**config.mk**
```make
export PLATFORM = asap7
export DESIGN_NAME = noc_ni_tx
export DESIGN_NICKNAME = d
export VERILOG_FILES = /design/src/rtl/noc_pkg.sv /design/src/rtl/noc_flit_reg.sv /design/src/rtl/noc_ni_tx.sv
export SDC_FILE = /design/constraint.sdc
export NUM_CORES = 1
export LEC_CHECK = 0
export BUFFER_PORTS_ARGS = -buffer_cell BUFx2_ASAP7_75t_R
export CAP_MARGIN = 20
export CORE_MARGIN = 2
export CORE_UTILIZATION = 56
export CORNER = TC
export CTS_BUF_LIST = BUFx4_ASAP7_75t_R BUFx8_ASAP7_75t_R
export CTS_CLUSTER_SIZE = 10
export DETAILED_ROUTE_END_ITERATION = 7
export PLACE_DENSITY_LB_ADDON = 0.08
export REMOVE_ABC_BUFFERS = 1
export SETUP_SLACK_MARGIN = 50.0
export SLEW_MARGIN = 0
export SYNTH_ARGS = -nofsm -noshare
export SYNTH_HDL_FRONTEND = slang
export SYNTH_SLANG_ARGS = --single-unit
export TNS_END_PERCENT = 20
```
**constraint.sdc**
```tcl
# times in ps, capacitances in fF
create_clock -name clk -period 590 [get_ports clk]
set_clock_uncertainty 15 [all_clocks]
set_input_delay 29.5 -clock clk [delete_from_list [all_inputs] [get_ports clk]]
set_output_delay 29.5 -clock clk [all_outputs]
set_load 5 [all_outputs]
```
**src/rtl/noc_pkg.sv**
```systemverilog
// noc_pkg: shared flit types, head-flit field layout and sequence-number width for the mesh NoC
package noc_pkg;

    typedef enum logic [1:0] {
        FLIT_HEAD     = 2'b00,
        FLIT_BODY     = 2'b01,
        FLIT_TAIL     = 2'b10,
        FLIT_HEADTAIL = 2'b11
    } flit_type_e;

    localparam int NOC_X_W   = 2;
    localparam int NOC_Y_W   = 2;
    localparam int NOC_LEN_W = 3;

    localparam int DST_X_OFF = 0;
    localparam int DST_Y_OFF = DST_X_OFF + NOC_X_W;
    localparam int SRC_X_OFF = DST_Y_OFF + NOC_Y_W;
    localparam int SRC_Y_OFF = SRC_X_OFF + NOC_X_W;
    localparam int LEN_OFF   = SRC_Y_OFF + NOC_Y_W;
    localparam int HDR_W     = LEN_OFF + NOC_LEN_W;

    localparam int SEQ_W = 8;

    typedef struct packed {
        logic [SEQ_W-1:0]     seq;
        logic [NOC_LEN_W-1:0] len;
        logic [NOC_Y_W-1:0]   src_y;
        logic [NOC_X_W-1:0]   src_x;
        logic [NOC_Y_W-1:0]   dst_y;
        logic [NOC_X_W-1:0]   dst_x;
    } noc_head_t;

endpackage

```
**src/rtl/noc_flit_reg.sv**
```systemverilog
// noc_flit_reg: single flit holding register that stays stable while the consumer stalls
module noc_flit_reg
    import noc_pkg::*;
#(
    parameter int W = 32
) (
    input  logic         clk,
    input  logic         rst,
    input  logic         in_valid,
    input  flit_type_e   in_type,
    input  logic [W-1:0] in_data,
    output logic         load_en,
    output logic         out_valid,
    input  logic         out_ready,
    output flit_type_e   out_type,
    output logic [W-1:0] out_data
);

    assign load_en = !out_valid || out_ready;

    // capture a new flit whenever the register is empty or being drained
    always_ff @(posedge clk) begin
        if (rst) begin
            out_valid <= 1'b0;
            out_type  <= FLIT_HEAD;
            out_data  <= '0;
        end else if (load_en) begin
            out_valid <= in_valid;
            if (in_valid) begin
                out_type <= in_type;
                out_data <= in_data;
            end
        end
    end

endmodule

```
**src/rtl/noc_ni_tx.sv**
```systemverilog
// noc_ni_tx: transmit NI packetizing descriptor + payload into head/body/tail flits (option: NOC_NI_TX_SEQNUM_EN)
module noc_ni_tx
    import noc_pkg::*;
#(
    parameter int DATA_W  = 32,
    parameter int X_W     = 2,
    parameter int Y_W     = 2,
    parameter int SRC_X   = 0,
    parameter int SRC_Y   = 0,
    parameter int MAX_LEN = 4,
    localparam int LEN_W  = $clog2(MAX_LEN + 1)
) (
    input  logic              clk,
    input  logic              rst,
    input  logic              msg_valid,
    output logic              msg_ready,
    input  logic [X_W-1:0]    msg_dst_x,
    input  logic [Y_W-1:0]    msg_dst_y,
    input  logic [LEN_W-1:0]  msg_len,
    input  logic              pld_valid,
    output logic              pld_ready,
    input  logic [DATA_W-1:0] pld_data,
    output logic              flit_valid,
    input  logic              flit_ready,
    output logic [1:0]        flit_type,
    output logic [DATA_W-1:0] flit_data,
    output logic              busy,
    output logic              err_len
);

    localparam int HEAD_W = 2*X_W + 2*Y_W + LEN_W;
    localparam logic [0:0] ST_IDLE = 1'b0;
    localparam logic [0:0] ST_BODY = 1'b1;

    logic [0:0]        state;
    logic [LEN_W-1:0]  rem;
    logic [LEN_W-1:0]  len_sat;
    logic              len_ovf;
    logic              load_en;
    logic              msg_fire;
    logic              pld_fire;
    logic              in_valid;
    flit_type_e        in_type;
    flit_type_e        out_type;
    logic [DATA_W-1:0] head;
    logic [DATA_W-1:0] in_data;

    assign msg_ready = !rst && state == ST_IDLE && load_en;
    assign pld_ready = !rst && state == ST_BODY && load_en;
    assign msg_fire  = msg_valid && msg_ready;
    assign pld_fire  = pld_valid && pld_ready;
    assign len_ovf   = msg_len > LEN_W'(MAX_LEN);
    assign len_sat   = len_ovf ? LEN_W'(MAX_LEN) : msg_len;

`ifdef NOC_NI_TX_SEQNUM_EN
    logic [SEQ_W-1:0] seq;

    // count every accepted descriptor, wrapping at 256
    always_ff @(posedge clk) begin
        if (rst) seq <= '0;
        else if (msg_fire) seq <= seq + SEQ_W'(1);
    end
`endif

    // head flit: routing fields packed from the LSB, unused upper bits zero
    always_comb begin
        head = '0;
        head[HEAD_W-1:0] = {len_sat, Y_W'(SRC_Y), X_W'(SRC_X), msg_dst_y, msg_dst_x};
`ifdef NOC_NI_TX_SEQNUM_EN
        head[HEAD_W+SEQ_W-1:HEAD_W] = seq;
`endif
    end

    assign in_valid = msg_fire || pld_fire;
    assign in_type  = msg_fire ? (len_sat == '0 ? FLIT_HEADTAIL : FLIT_HEAD)
                               : (rem == LEN_W'(1) ? FLIT_TAIL : FLIT_BODY);
    assign in_data  = msg_fire ? head : pld_data;

    // packet FSM: IDLE takes descriptors, BODY counts payload words down to the tail
    always_ff @(posedge clk) begin
        if (rst) begin
            state   <= ST_IDLE;
            rem     <= '0;
            err_len <= 1'b0;
        end else begin
            err_len <= msg_fire && len_ovf;
            if (msg_fire && len_sat != '0) begin
                state <= ST_BODY;
                rem   <= len_sat;
            end else if (pld_fire) begin
                rem   <= rem - LEN_W'(1);
                state <= rem == LEN_W'(1) ? ST_IDLE : ST_BODY;
            end
        end
    end

    noc_flit_reg #(.W(DATA_W)) u_flit_reg (
        .clk      (clk),
        .rst      (rst),
        .in_valid (in_valid),
        .in_type  (in_type),
        .in_data  (in_data),
        .load_en  (load_en),
        .out_valid(flit_valid),
        .out_ready(flit_ready),
        .out_type (out_type),
        .out_data (flit_data)
    );

    assign flit_type = out_type;
    assign busy      = state != ST_IDLE || flit_valid;

endmodule

```
==> out/results.txt, run 1 <==
The flow ran to the end, and the final reports show no timing, DRC or antenna violations. The average wire per cell in the routed design works out to 1.765 um. For the worst setup path, the data required time is 620 ps. The run gives 47.02 um^2 as the core outline area.

The family with the most delay on the worst path is simple AND/OR/NAND/NOR gates. The summed negative setup slack over all endpoints came out at 0 ps. After clock tree synthesis, the clock-pin slew on the worst setup and hold paths is 23 ps.

In this run the remaining antenna-violating nets after routing total 0. After detailed routing, the number of remaining DRC violations is 0. The routed layout has 2302 vias. Clock root buffer: BUFx4. TritonCTS built the clock tree. For the sequential fraction of the synthesis area, the log shows 41.99%. In this run the worst hold path is classified as in2reg. The area growth from synthesis to layout is 35.90%. Area fraction in compound gates after synthesis: 23.10%. The worst setup path is captured at a flop. Shortest period the worst path allows: 350.4 ps. The most common cell after layout, fill and taps aside is BUFx2. After the first detailed-routing iteration, the DRC count stood at 92.

The area enclosed by the die boundary is 121.9 um^2. The logs give 2854 MHz for the timing-limited maximum frequency and 0 for the final hold violation count. The worst setup path is launched from a flop. Synthesis instantiated 27 different standard cells from the library. The critical setup path kind was reg2reg. The HPWL after detailed placement is 492.3 um. For this configuration, the core starts out at a cell density of 59.07%. 83 I/O pins were placed. Routability-driven placement finished with a final weighted congestion of 0.5510.

The number of rows in the core area was 25. Synthesis handed over a netlist of 219 instances. Of the total synthesized cell area, the portion taken by AND, OR, NAND and NOR gates is 21.84%. The worst pin sits at a relative slew slack of 28.18%.

The run gives 30 as the largest net degree at the start of global routing. The endpoint of the worst register-to-register path is u_flit_reg.out_data[12]. In this run the power density over the cells is 4843 nW/um^2. After clock tree synthesis, the repair step resized 0 gates.

IR analysis of the VDD net gives a maximum drop of 1171 uV. At the later pin of the worst-skew pair, clock insertion delay measures 55 ps. The die height is 11.04 um, and the adder and majority gate portion of the synthesized area is 0%. Setup violations remaining at the end of the flow were counted as 0. The cell count of the worst hold path works out to 3. For hold timing, the worst endpoint is err_len.

The total inserted antenna cells was 0; the quantity of I/O buffers inserted on ports was 82. The data arrival time of the critical path was 380 ps; the standby leakage power was 33.86 nW. For this design, the sink count on the clock tree is 40.

In this run the deepest clock path goes through 2 buffers. Master of the slowest instance on the critical path: OR3x1. The startpoint identified for the worst hold timing path is msg_len[0]. Setup repair after global routing left no endpoint under its margin.

The global-route wire length before repair is 1.118 mm. Traced cell by cell, the critical path runs through OR2x2 > OR3x1 > BUFx3 > NAND2x1 > OA211x2. After synthesis the netlist holds a flip-flop and latch count of 40. The number of nets in the layout is 382. The run gives 6.996% as the overall track demand over capacity in global routing. After synthesis the cells add up to 27.78 um^2.

Setup slack on the worst reg-to-reg path comes out at 240 ps. The via count of the first global-routing pass was 2304. The buffers plus inverters on the worst setup path is 1. Summed over all layers, the routed wires come to 685 um. After Yosys synthesis, XOR and XNOR cells account for 0.5774% of the synthesized area. The largest fanout on the critical path is 24, and the yosys synthesis warning count is 1. Of the available clock period, the critical path in the final layout requires 59.40%.

The total overflow left after global routing is 0. The H-tree was split into 2 levels. The count of final max-slew check failures is 0, and the share of cells above drive strength 1 is 51.18%. Measured along the x axis, the die boundary spans 11.04 um. The number of clock buffers inserted by TritonCTS was 5. For the number of iterations in the first detailed-routing pass, the log shows 4. For the worst flop-to-flop path, the logic depth is 5.

The library cells used most frequently in the layout, excluding fill and tap cells, are 127 x BUFx2, 45 x INVx1, 40 x DFFHQNx1. A synthesized cell averages 0.1268 um^2. Across the run, the number of max-cap violations was 0. The largest stage delay on the critical path was 97 ps; the pin slew with the least headroom to its limit was 229.8 ps.

Total power for the finished layout comes to 0.0001828 W. In this run the critical register-to-register path is launched from state. The per-cell via count in the routed design came out at 5.933. Across all hold checks on the routed design, the worst slack comes to 1.474 ps. By area, the combinational part of the netlist is dominated by compound AO/OA/AOI/OAI gates.
## stage by stage
| stage | instance area, um^2 | utilization (%) | std cells | worst slack [ps] |
|---|---|---|---|---|
| finish | 37.75 | 80.28 | 388 | 239.6 |
| global route | 37.75 | 80.28 | 388 | 229.1 |
| CTS | 37.75 | 80.28 | 388 | 239.9 |
| detailed placement | 33.80 | 71.88 | 336 | 218.6 |
| global placement | 33.80 | 71.88 | 336 | 222.6 |
| floorplan | 26.27 | - | 203 | 235.4 |
## Yosys cell counts
master / n / share of area [%]
INVx1: 45 / 7.1
NOR2x1: 4 / 1.3
BUFx6f: 3 / 1.6
OAI22x1: 3 / 1.6
DFFHQNx1: 40 / 42
NAND2x1: 27 / 8.5
AO32x1: 2 / 0.84
OAI21x1: 1 / 0.42
OA211x2: 21 / 8.8
AOI221x1: 3 / 2.2
OA21x2: 4 / 1.5
AND2x4: 1 / 0.52
OA222x2: 1 / 0.63
AOI21x1: 10 / 4.2
OR4x1: 1 / 0.37
BUFx3: 8 / 2.5
AND3x1: 2 / 0.63
AOI22x1: 1 / 0.52
AOI211x1: 3 / 1.9
AND5x1: 3 / 1.3
AND4x1: 3 / 1.1
OR2x2: 6 / 1.9
XNOR2x2: 1 / 0.58
OR3x1: 16 / 5.0
AND2x2: 4 / 1.3
BUFx2: 5 / 1.3
AO221x1: 1 / 0.52
## worst min-delay path: cells and delay by family
kind | cells | cell delay [ps]
buffers and inverters | 1 | 17
AND/OR/NAND/NOR | 2 | 41
## flip-flops by register name (all words and copies together) (netlist names)
register,cells
err_len,1
rem,3
state,1
u_flit_reg.out_data,32
u_flit_reg.out_type,2
u_flit_reg.out_valid,1
## where the power goes
group	internal (W)	switching (W)
Clock	0.0000188	0.0000254
Combinational	0.0000224	0.0000251
Sequential	0.0000872	0.00000387
## timing repair
item | 4_1_cts | 5_1_grt
hold endpoints to repair | 33 | 0
setup buffers | 0 | 0
hold buffers | 45 | 0
## logic make-up (layout without fill, tap and decap cells)
kind of cell              count (synthesis)  count (layout)
and+or+nand+nor                          67              67
DFF                                      40              40
xor gates and xnor gates                  1               1
AOI/OAI and AO/OA                        50              50
buffers and inverters                    61             180
## metal layers
layer  GRT usage [%]  vias to the layer above  wire length, um
M4             3.262                       52               69
M3             13.49                      139              313
M6                 0                        0                0
M5             3.822                        0               64
M1                 -                      960                -
M2             13.74                     1151              238
M7                 0                        -                0
## layout make-up
type                            instances  area [um^2]
Timing Repair Buffer                  128        9.346
Tap cell                               50        1.458
Inverter                               45        1.968
Sequential cell                        40        11.66
Fill cell                             236        9.273
Clock buffer                            6       0.6124
Multi-Input combinational cell        118        12.64
Clock inverter                          1      0.05832
## worst max path at each step
stage,slack (ps),end,startpoint,cells past startpoint
floorplan,235,u_flit_reg.out_data[16],state,4
global placement,223,u_flit_reg.out_data[7],rst,6
detailed placement,219,u_flit_reg.out_data[12],rst,6
CTS,240,u_flit_reg.out_data[12],state,5
global route,229,u_flit_reg.out_data[31],state,5
finish,240,u_flit_reg.out_data[12],state,5
Power figures use the tool's default switching activity.
==> run 2, diff against run 1 <==
--- a/config.mk
+++ b/config.mk
@@ -8,7 +8,7 @@
 export BUFFER_PORTS_ARGS = -buffer_cell BUFx2_ASAP7_75t_R
 export CAP_MARGIN = 20
 export CORE_MARGIN = 2
-export CORE_UTILIZATION = 56
+export CORE_UTILIZATION = 52
 export CORNER = TC
 export CTS_BUF_LIST = BUFx4_ASAP7_75t_R BUFx8_ASAP7_75t_R
 export CTS_CLUSTER_SIZE = 10
==> constraint.sdc (replaced) <==
# times in ps, capacitances in fF
create_clock -name clk -period 330 [get_ports clk]
set_clock_uncertainty 15 [all_clocks]
set_input_delay 16.5 -clock clk [delete_from_list [all_inputs] [get_ports clk]]
set_output_delay 16.5 -clock clk [all_outputs]
set_load 5 [all_outputs]
==> out/results.txt, run 2 (same netlist as run 1, synthesis figures left out) <==
The flow ran to the end, and the final reports show no timing, DRC or antenna violations. The tools report the fill cell total of the finished layout as 234 (was 236). Leading registers by flop count: u_flit_reg.out_data x32, rem x3, u_flit_reg.out_type x2 (unchanged). The final global-route overflow total came out at 0 (unchanged).

The global-route wire length before repair is 1.185 mm (was 1.118 mm), and the average wire per cell in the routed design is 1.722 um (was 1.765 um). The master of the slowest instance on the critical path was DFFHQNx1 (was OR3x1). The number of clock buffers inserted by TritonCTS was 5 (unchanged).

The final hold violation count came out at 0 (unchanged). The kind of end point of the critical path was a flop (unchanged). Clock-pin slew on the worst setup and hold paths: 25 ps (was 23 ps). The area enclosed by the die boundary is 127.9 um^2 (was 121.9 um^2), and the quantity of I/O buffers inserted on ports is 82 (unchanged).

The setup violation total in the final timing report came out at 0 (unchanged). The total I/O pin count was 83 (unchanged); the overall track demand over capacity in global routing was 7.193% (was 6.996%). The die height is 11.31 um (was 11.04 um). Most common cell after layout, fill and taps aside: BUFx2 (unchanged). Setup repair after global routing left no endpoint under its margin. The per-cell via count in the routed design was 5.868 (was 5.933). The logs give 366 ps (was 620 ps) for the critical path required time and 2 (unchanged) for the maximum clock path buffer count.

For the final hold slack, the log shows 1.551 ps (was 1.474 ps). The core outline area is 50.80 um^2 (was 47.02 um^2), and the cell count of the worst hold path is 4 (was 3). The peak supply drop was 1983 uV (was 1171 uV).

List of cells traversed by the critical path: NOR2x1 > OR4x1 > AND2x2 > OA211x2 (was OR2x2 > OR3x1 > BUFx3 > NAND2x1 > OA211x2). The growth of design area from synthesis to finish was 47.66% (was 35.90%); the total inserted antenna cells was 0 (unchanged). The shortest period the worst path allows is 269.0 ps (was 350.4 ps), and the pin slew with the least headroom to its limit is 75.23 ps (was 229.8 ps). The number of iterations in the first detailed-routing pass came out at 2 (was 4). The tools report the remaining antenna violation count after routing as 0 (unchanged). The logs give 40 (unchanged) for the total number of clock tree sinks and 0 (unchanged) for the count of final max-slew check failures. Effective utilization at floorplan: 54.68% (was 59.07%). The combined area of the multi-input logic cells came out at 12.66 um^2 (was 12.64 um^2).

The tools report the clock root buffer as BUFx4 (unchanged). The tools report the iteration-0 DRC count of the detailed router as 59 (was 92). The number of rows in the core area is 26 (was 25).

The post-CTS setup buffer count is 0 (unchanged), and the maximum level of the CTS H-tree is 2 (unchanged). The timing-limited maximum frequency is 3717 MHz (was 2854 MHz), and the worst slew slack as a fraction of its limit is 76.49% (was 28.18%). TritonCTS built the clock tree. The largest stage delay on the critical path was 69 ps (was 97 ps). Path type of the worst min-delay path: in2reg (unchanged).

The storage element area is 11.66 um^2 (unchanged). The horizontal extent of the die was 11.31 um (was 11.04 um); the number of non-filler instances in the completed layout was 432 (was 388). The detailed placer's ending HPWL is 515.4 um (was 492.3 um). The data arrival time of the critical path is 305 ps (was 380 ps). Leading cell types in the layout, fill and taps excluded: 162 x BUFx2, 45 x INVx1, 40 x DFFHQNx1 (was 127 x BUFx2, 45 x INVx1, 40 x DFFHQNx1). For the number of nets in the layout, the log shows 423 (was 382). The logs give 0 (unchanged) for the max-capacitance violation count and 2500 (was 2304) for the via count of the first global-routing pass. The number of vias in the routed layout is 2535 (was 2302), and the share of cells above drive strength 1 is 56.84% (was 51.18%).

The power per standard cell area is 8248 nW/um^2 (was 4843 nW/um^2), and the largest net degree at the start of global routing is 38 (was 30). The post-detailed-route DRC marker count came out at 0 (unchanged). The logs give 37.39 nW (was 33.86 nW) for the standby leakage power and 344 (was 336) for the total instance count after detailed placement.

The number of flip-flops in the largest register works out to 32 (unchanged). The register containing the most flip-flops in the final layout was u_flit_reg.out_data (unchanged). Category of the worst setup path launch point: a flop (unchanged). The largest fanout on the critical path is 17 (was 24), and the wire length reported by the detailed router is 744 um (was 685 um).

The tools report the weighted congestion at the end of routability-driven global placement as 0.5297 (was 0.5510). Critical setup path kind: reg2reg (unchanged). The final clock period utilization by the worst path is 81.52% (was 59.40%). The clock latency reported for the late side of the worst-skew pair is 56 ps (was 55 ps), and the worst reg-to-reg path cell count is 4 (was 5).
[run 2: worst paths after layout]
path	start	endpoint	slack, ps
worst max register to register	u_flit_reg.out_valid	u_flit_reg.out_data[30]	61
worst max-delay path	u_flit_reg.out_valid	u_flit_reg.out_data[30]	61
worst min register to register	u_flit_reg.out_data[8]	u_flit_reg.out_data[8]	43
worst min-delay path	msg_len[2]	u_flit_reg.out_data[9]	2
[run 2: critical path, delay by kind of cell (launching register included)]
kind	cells	cell delay, ps
AOI/OAI and AO/OA	1	49
and+or+nand+nor	3	127
DFF	1	69
[run 2: layer usage]
layer / track usage [%] / routed length [um] / up-vias
M1: - / - / 1043
M2: 13.93 / 252 / 1271
M3: 15.14 / 361 / 165
M4: 2.742 / 72 / 56
M5: 3.148 / 59 / 0
M6: 0 / 0 / 0
M7: 0 / 0 / -
[run 2: layout make-up]
type,instances,share of cell area (%)
multi-input combinational,118,30.86
timing repair buffer,169,30.43
sequential,40,28.44
inverter,45,4.799
tap,52,3.697
clock buffer,5,1.244
clock inverter,3,0.5332
[run 2: through the flow]
step | total power (W) | area (um^2) | setup WS [ps] | TNS [ps] | utilization, %
CTS | 0.0003381 | 40.85 | 51.40 | 0 | 80.42
floorplan | 0.0002193 | 26.27 | -24.57 | -269.8 | -
global route | 0.0003480 | 41.01 | 53.87 | 0 | 80.74
finish | 0.0003383 | 41.01 | 60.99 | 0 | 80.74
detailed placement | 0.0002466 | 34.44 | 50.65 | 0 | 67.80
global placement | 0.0002463 | 34.44 | 53.59 | 0 | 67.80
[run 2: power breakdown]
group / switching [W] / internal, W
logic: 0.0000488 / 0.0000468
clock network: 0.0000500 / 0.0000310
registers: 0.00000581 / 0.000156
[run 2: timing repair]
item,in CTS,in global routing
setup endpoints to repair,0,6
gates resized for setup,0,1
hold endpoints to repair,40,2
hold buffers,78,2
==> run 3, diff against run 2 <==
--- a/config.mk
+++ b/config.mk
@@ -5,10 +5,11 @@
 export SDC_FILE = /design/constraint.sdc
 export NUM_CORES = 1
 export LEC_CHECK = 0
+export ABC_AREA = 1
 export BUFFER_PORTS_ARGS = -buffer_cell BUFx2_ASAP7_75t_R
 export CAP_MARGIN = 20
 export CORE_MARGIN = 2
-export CORE_UTILIZATION = 52
+export CORE_UTILIZATION = 48
 export CORNER = TC
 export CTS_BUF_LIST = BUFx4_ASAP7_75t_R BUFx8_ASAP7_75t_R
 export CTS_CLUSTER_SIZE = 10
==> constraint.sdc (replaced) <==
# times in ps, capacitances in fF
create_clock -name clk -period 233 [get_ports clk]
set_clock_uncertainty 15 [all_clocks]
set_input_delay 11.65 -clock clk [delete_from_list [all_inputs] [get_ports clk]]
set_output_delay 11.65 -clock clk [all_outputs]
set_load 5 [all_outputs]
==> out/results.txt, run 3 <==
Post-synthesis async set-or-reset flop share: 0% (unchanged). Critical path required time: 206 ps (was 366 ps). The dominant cell by count in the synthesized netlist was INVx1 (unchanged).

The setup violation total in the final timing report was 37 (was 0). The share of cells above drive strength 1 is 67.58% (was 56.84%), and the maximum level of the CTS H-tree is 2 (unchanged). The number of flip-flops in the largest register was 32 (unchanged). The routing usage on M4 was 4.182% (was 2.742%). The predominant post-synthesis flop cell was DFFHQNx1 (unchanged). The run gives 496 (was 432) as the number of non-filler instances in the completed layout. The adder and majority gate portion of the synthesized area was 0% (unchanged); the area enclosed by the die boundary was 145.3 um^2 (was 127.9 um^2).

The register containing the most flip-flops in the final layout is u_flit_reg.out_data (unchanged). Setup repair after global routing could not meet its margin everywhere. For the effective utilization at floorplan, the log shows 49.74% (was 54.68%).

The most common cell after layout, fill and taps aside is BUFx2 (unchanged). The tools report the wire length reported by the detailed router as 884 um (was 744 um). The number of clock buffers inserted by TritonCTS is 5 (unchanged), and the power per standard cell area is 11780 nW/um^2 (was 8248 nW/um^2). The logs give 11.66 um^2 (unchanged) for the storage element area and 2807 (was 2500) for the via count of the first global-routing pass. Most frequent cells after synthesis: 47 x INVx1, 40 x DFFHQNx1, 25 x AOI22x1, 25 x NOR2x2, 18 x NOR2x1 (was 45 x INVx1, 40 x DFFHQNx1, 27 x NAND2x1). The remaining antenna violation count after routing is 0 (unchanged), and the sequential fraction of the synthesis area is 37.47% (was 41.99%). The pin slew with the least headroom to its limit was 105.0 ps (was 75.23 ps).

The checks that failed: setup timing. After layout, the worst path uses 106.6% of the clock period. The detailed placer's ending HPWL was 546.1 um (was 515.4 um). The growth of design area from synthesis to finish is 63.75% (was 47.66%). The category of the worst setup path launch point was a flop (unchanged). The max-capacitance violation count came out at 0 (unchanged).

For the yosys synthesis warning count, the log shows 1 (unchanged). The horizontal extent of the die is 12.05 um (was 11.31 um), and the combined area of the multi-input logic cells is 15.79 um^2 (was 12.66 um^2). The layer with the highest usage was M3 (unchanged). The per-cell via count in the routed design was 5.657 (was 5.868); the quantity of I/O buffers inserted on ports was 82 (unchanged).

The fraction of post-synthesis cell area in the top cell type by area came out at 37.47% (was 41.99%). The peak supply drop is 3916 uV (was 1983 uV). The per-instance average area after synthesis came out at 0.1415 um^2 (was 0.1268 um^2).

Derived from the worst setup path, the maximum achievable clock frequency is 4026 MHz. The flow ran to the end, but the final reports show violations. Leading cell types in the layout, fill and taps excluded: 160 x BUFx2, 40 x DFFHQNx1, 37 x BUFx3 (was 162 x BUFx2, 45 x INVx1, 40 x DFFHQNx1). The synthesized flop and latch total was 40 (unchanged).

The final hold violation count was 0 (unchanged); the cell count of the worst hold path was 4 (unchanged). The logs give 40 (unchanged) for the total number of clock tree sinks and 3.123 ps (was 1.551 ps) for the final hold slack. The run gives 81.45% (was 80.74%) as the share of the core filled with cells in the final layout. The M3 routing resource usage after global routing is 14.62% (was 15.14%), and the number of rows in the core area is 29 (was 26). Share of the synthesized netlist area taken by xor and xnor gates: 1.030% (was 0.5774%).

The final global-route overflow total was 0 (unchanged). The number of nets in the layout is 482 (was 423), and the number of iterations in the first detailed-routing pass is 2 (unchanged). The M2 demand-to-capacity share in global routing came out at 12.16% (was 13.93%).

Worst setup slack after layout: -15.37 ps (was 60.99 ps). The kind of end point of the critical path is a primary output (was a flop). The standby leakage power was 51.42 nW (was 37.39 nW); the largest net degree at the start of global routing was 32 (was 38). The total inserted antenna cells is 0 (unchanged). The iteration-0 DRC count of the detailed router was 65 (was 59).

Combinational family with the most area after synthesis: simple AND/OR/NAND/NOR gates (was compound AO/OA/AOI/OAI gates). The average wire per cell in the routed design is 1.782 um (was 1.722 um), and the shortest period the worst path allows is 248.4 ps. The area fraction in compound gates after synthesis was 23.93% (was 23.10%); the clock latency reported for the late side of the worst-skew pair was 55 ps (was 56 ps). The synthesized-area fraction occupied by and/or/nand/nor cells works out to 25.20% (was 21.84%). Die height: 12.05 um (was 11.31 um). The tools report the clock root buffer as BUFx4 (unchanged). TritonCTS built the clock tree. For the worst slew slack as a fraction of its limit, the log shows 67.17% (was 76.49%). The maximum clock path buffer count came out at 2 (unchanged). The critical setup path kind was reg2out (was reg2reg). The worst reg-to-reg path cell count came out at 6 (was 4). The logs give 0.5585 (was 0.5297) for the weighted congestion at the end of routability-driven global placement and 24 (was 27) for the count of unique library cells instantiated by Yosys.

The count of final max-slew check failures was 0 (unchanged); the global-route wire length before repair was 1.330 mm (was 1.185 mm). Biggest area consumer among synthesized cells: DFFHQNx1 (unchanged). The post-detailed-route DRC marker count is 0 (unchanged). The fill cell total of the finished layout is 275 (was 234), and the largest fanout on the critical path is 3 (was 17).

The number of standard cells after synthesis is 220 (was 219), and the overall track demand over capacity in global routing is 7.003% (was 7.193%). The total I/O pin count was 83 (unchanged). The run gives 2806 (was 2535) as the number of vias in the routed layout.

The tools report the cell area after technology mapping as 31.13 um^2 (was 27.78 um^2). Synth area leaders: DFFHQNx1 37%, AOI22x1 12%, NOR2x2 12%, INVx1 6.6%, NOR2x1 5.1% (was DFFHQNx1 42%, OA211x2 8.8%, NAND2x1 8.5%, INVx1 7.1%, OR3x1 5.0%). For the data arrival time of the critical path, the log shows 222 ps (was 305 ps). The clock-pin slew on the worst setup and hold paths was 22 ps (was 25 ps). The core outline area is 62.58 um^2 (was 50.80 um^2).

Leading registers by flop count: u_flit_reg.out_data x32, rem x3, u_flit_reg.out_type x2 (unchanged). The run gives 367 (was 344) as the total instance count after detailed placement. Path type of the worst min-delay path: in2reg (unchanged).
==> run 3: cell count changes after synthesis, moves of 9 or more <==
cell	before	now
OA211x2	21	0
NAND2x1	27	10
NOR2x1	4	18
NOR2x2	0	25
AOI22x1	1	25
OAI21x1	1	10
OR3x1	16	1
==> run 3: report_power, final <==
group          leakage (nW)  switching (W)  internal (W)
registers              8.86      0.0000106      0.000227
logic                  41.8       0.000134      0.000116
clock network         0.767      0.0000653     0.0000477
total                  51.4       0.000209      0.000391
==> run 3: stage by stage <==
| stage | cell area (um^2) | total power (W) | setup TNS (ps) | setup slack, ps |
|---|---|---|---|---|
| after floorplan | 29.55 | 0.0003664 | -5116 | -159.2 |
| after global placement | 39.18 | 0.0004359 | -237.0 | -13.80 |
| after detailed placement | 39.18 | 0.0004363 | -275.4 | -16.97 |
| after CTS | 48.27 | 0.0005825 | -152.9 | -15.38 |
| after global routing | 50.97 | 0.0006172 | -630.1 | -22.38 |
| final | 50.97 | 0.0006005 | -322.6 | -15.37 |
==> run 3: logic make-up (layout without fill, tap and decap cells) <==
family	after synthesis	in the layout
AOI/OAI and AO/OA	56	56
xor gates and xnor gates	2	2
buffers and inverters	59	277
DFF	40	40
and+or+nand+nor	63	63
==> run 3: layer usage <==
metal  vias up  routed length (um)
M1        1125                   -
M2        1461                 285
M3         158                 440
M4          62                  92
M5           0                  66
M6           0                   0
M7           -                   0
==> run 3: what timing repair did <==
action	in CTS	in global routing
setup buffers	3	0
setup endpoints to repair	49	78
hold buffers	101	15
endpoints found under the hold margin	37	10
gates resized for setup	24	73
gates cloned	1	2
pin swaps	10	5
==> run 3: layout make-up <==
| class | instances | share of cell area, % |
|---|---|---|
| clock buffer | 6 | 1.201 |
| clock inverter | 1 | 0.1144 |
| sequential | 40 | 22.88 |
| tap | 58 | 3.318 |
| timing repair buffer | 221 | 36.24 |
| inverter | 49 | 5.263 |
| multi-input combinational | 121 | 30.98 |
==> run 3: worst paths after layout <==
check                               from                endpoint  slack (ps)
hold reg to reg   u_flit_reg.out_type[0]  u_flit_reg.out_type[0]          43
setup reg to reg    u_flit_reg.out_valid  u_flit_reg.out_data[0]         -15
hold / removal                flit_ready    u_flit_reg.out_valid           3
setup / recovery                   state               msg_ready         -15
==> run 3: critical path, cell delays in order, from the launching register on <==
cell      delay (ps)
DFFHQNx1          66
BUFx6f            28
NAND2x2           15
BUFx3             21
NOR2x1            11
BUFx3             25
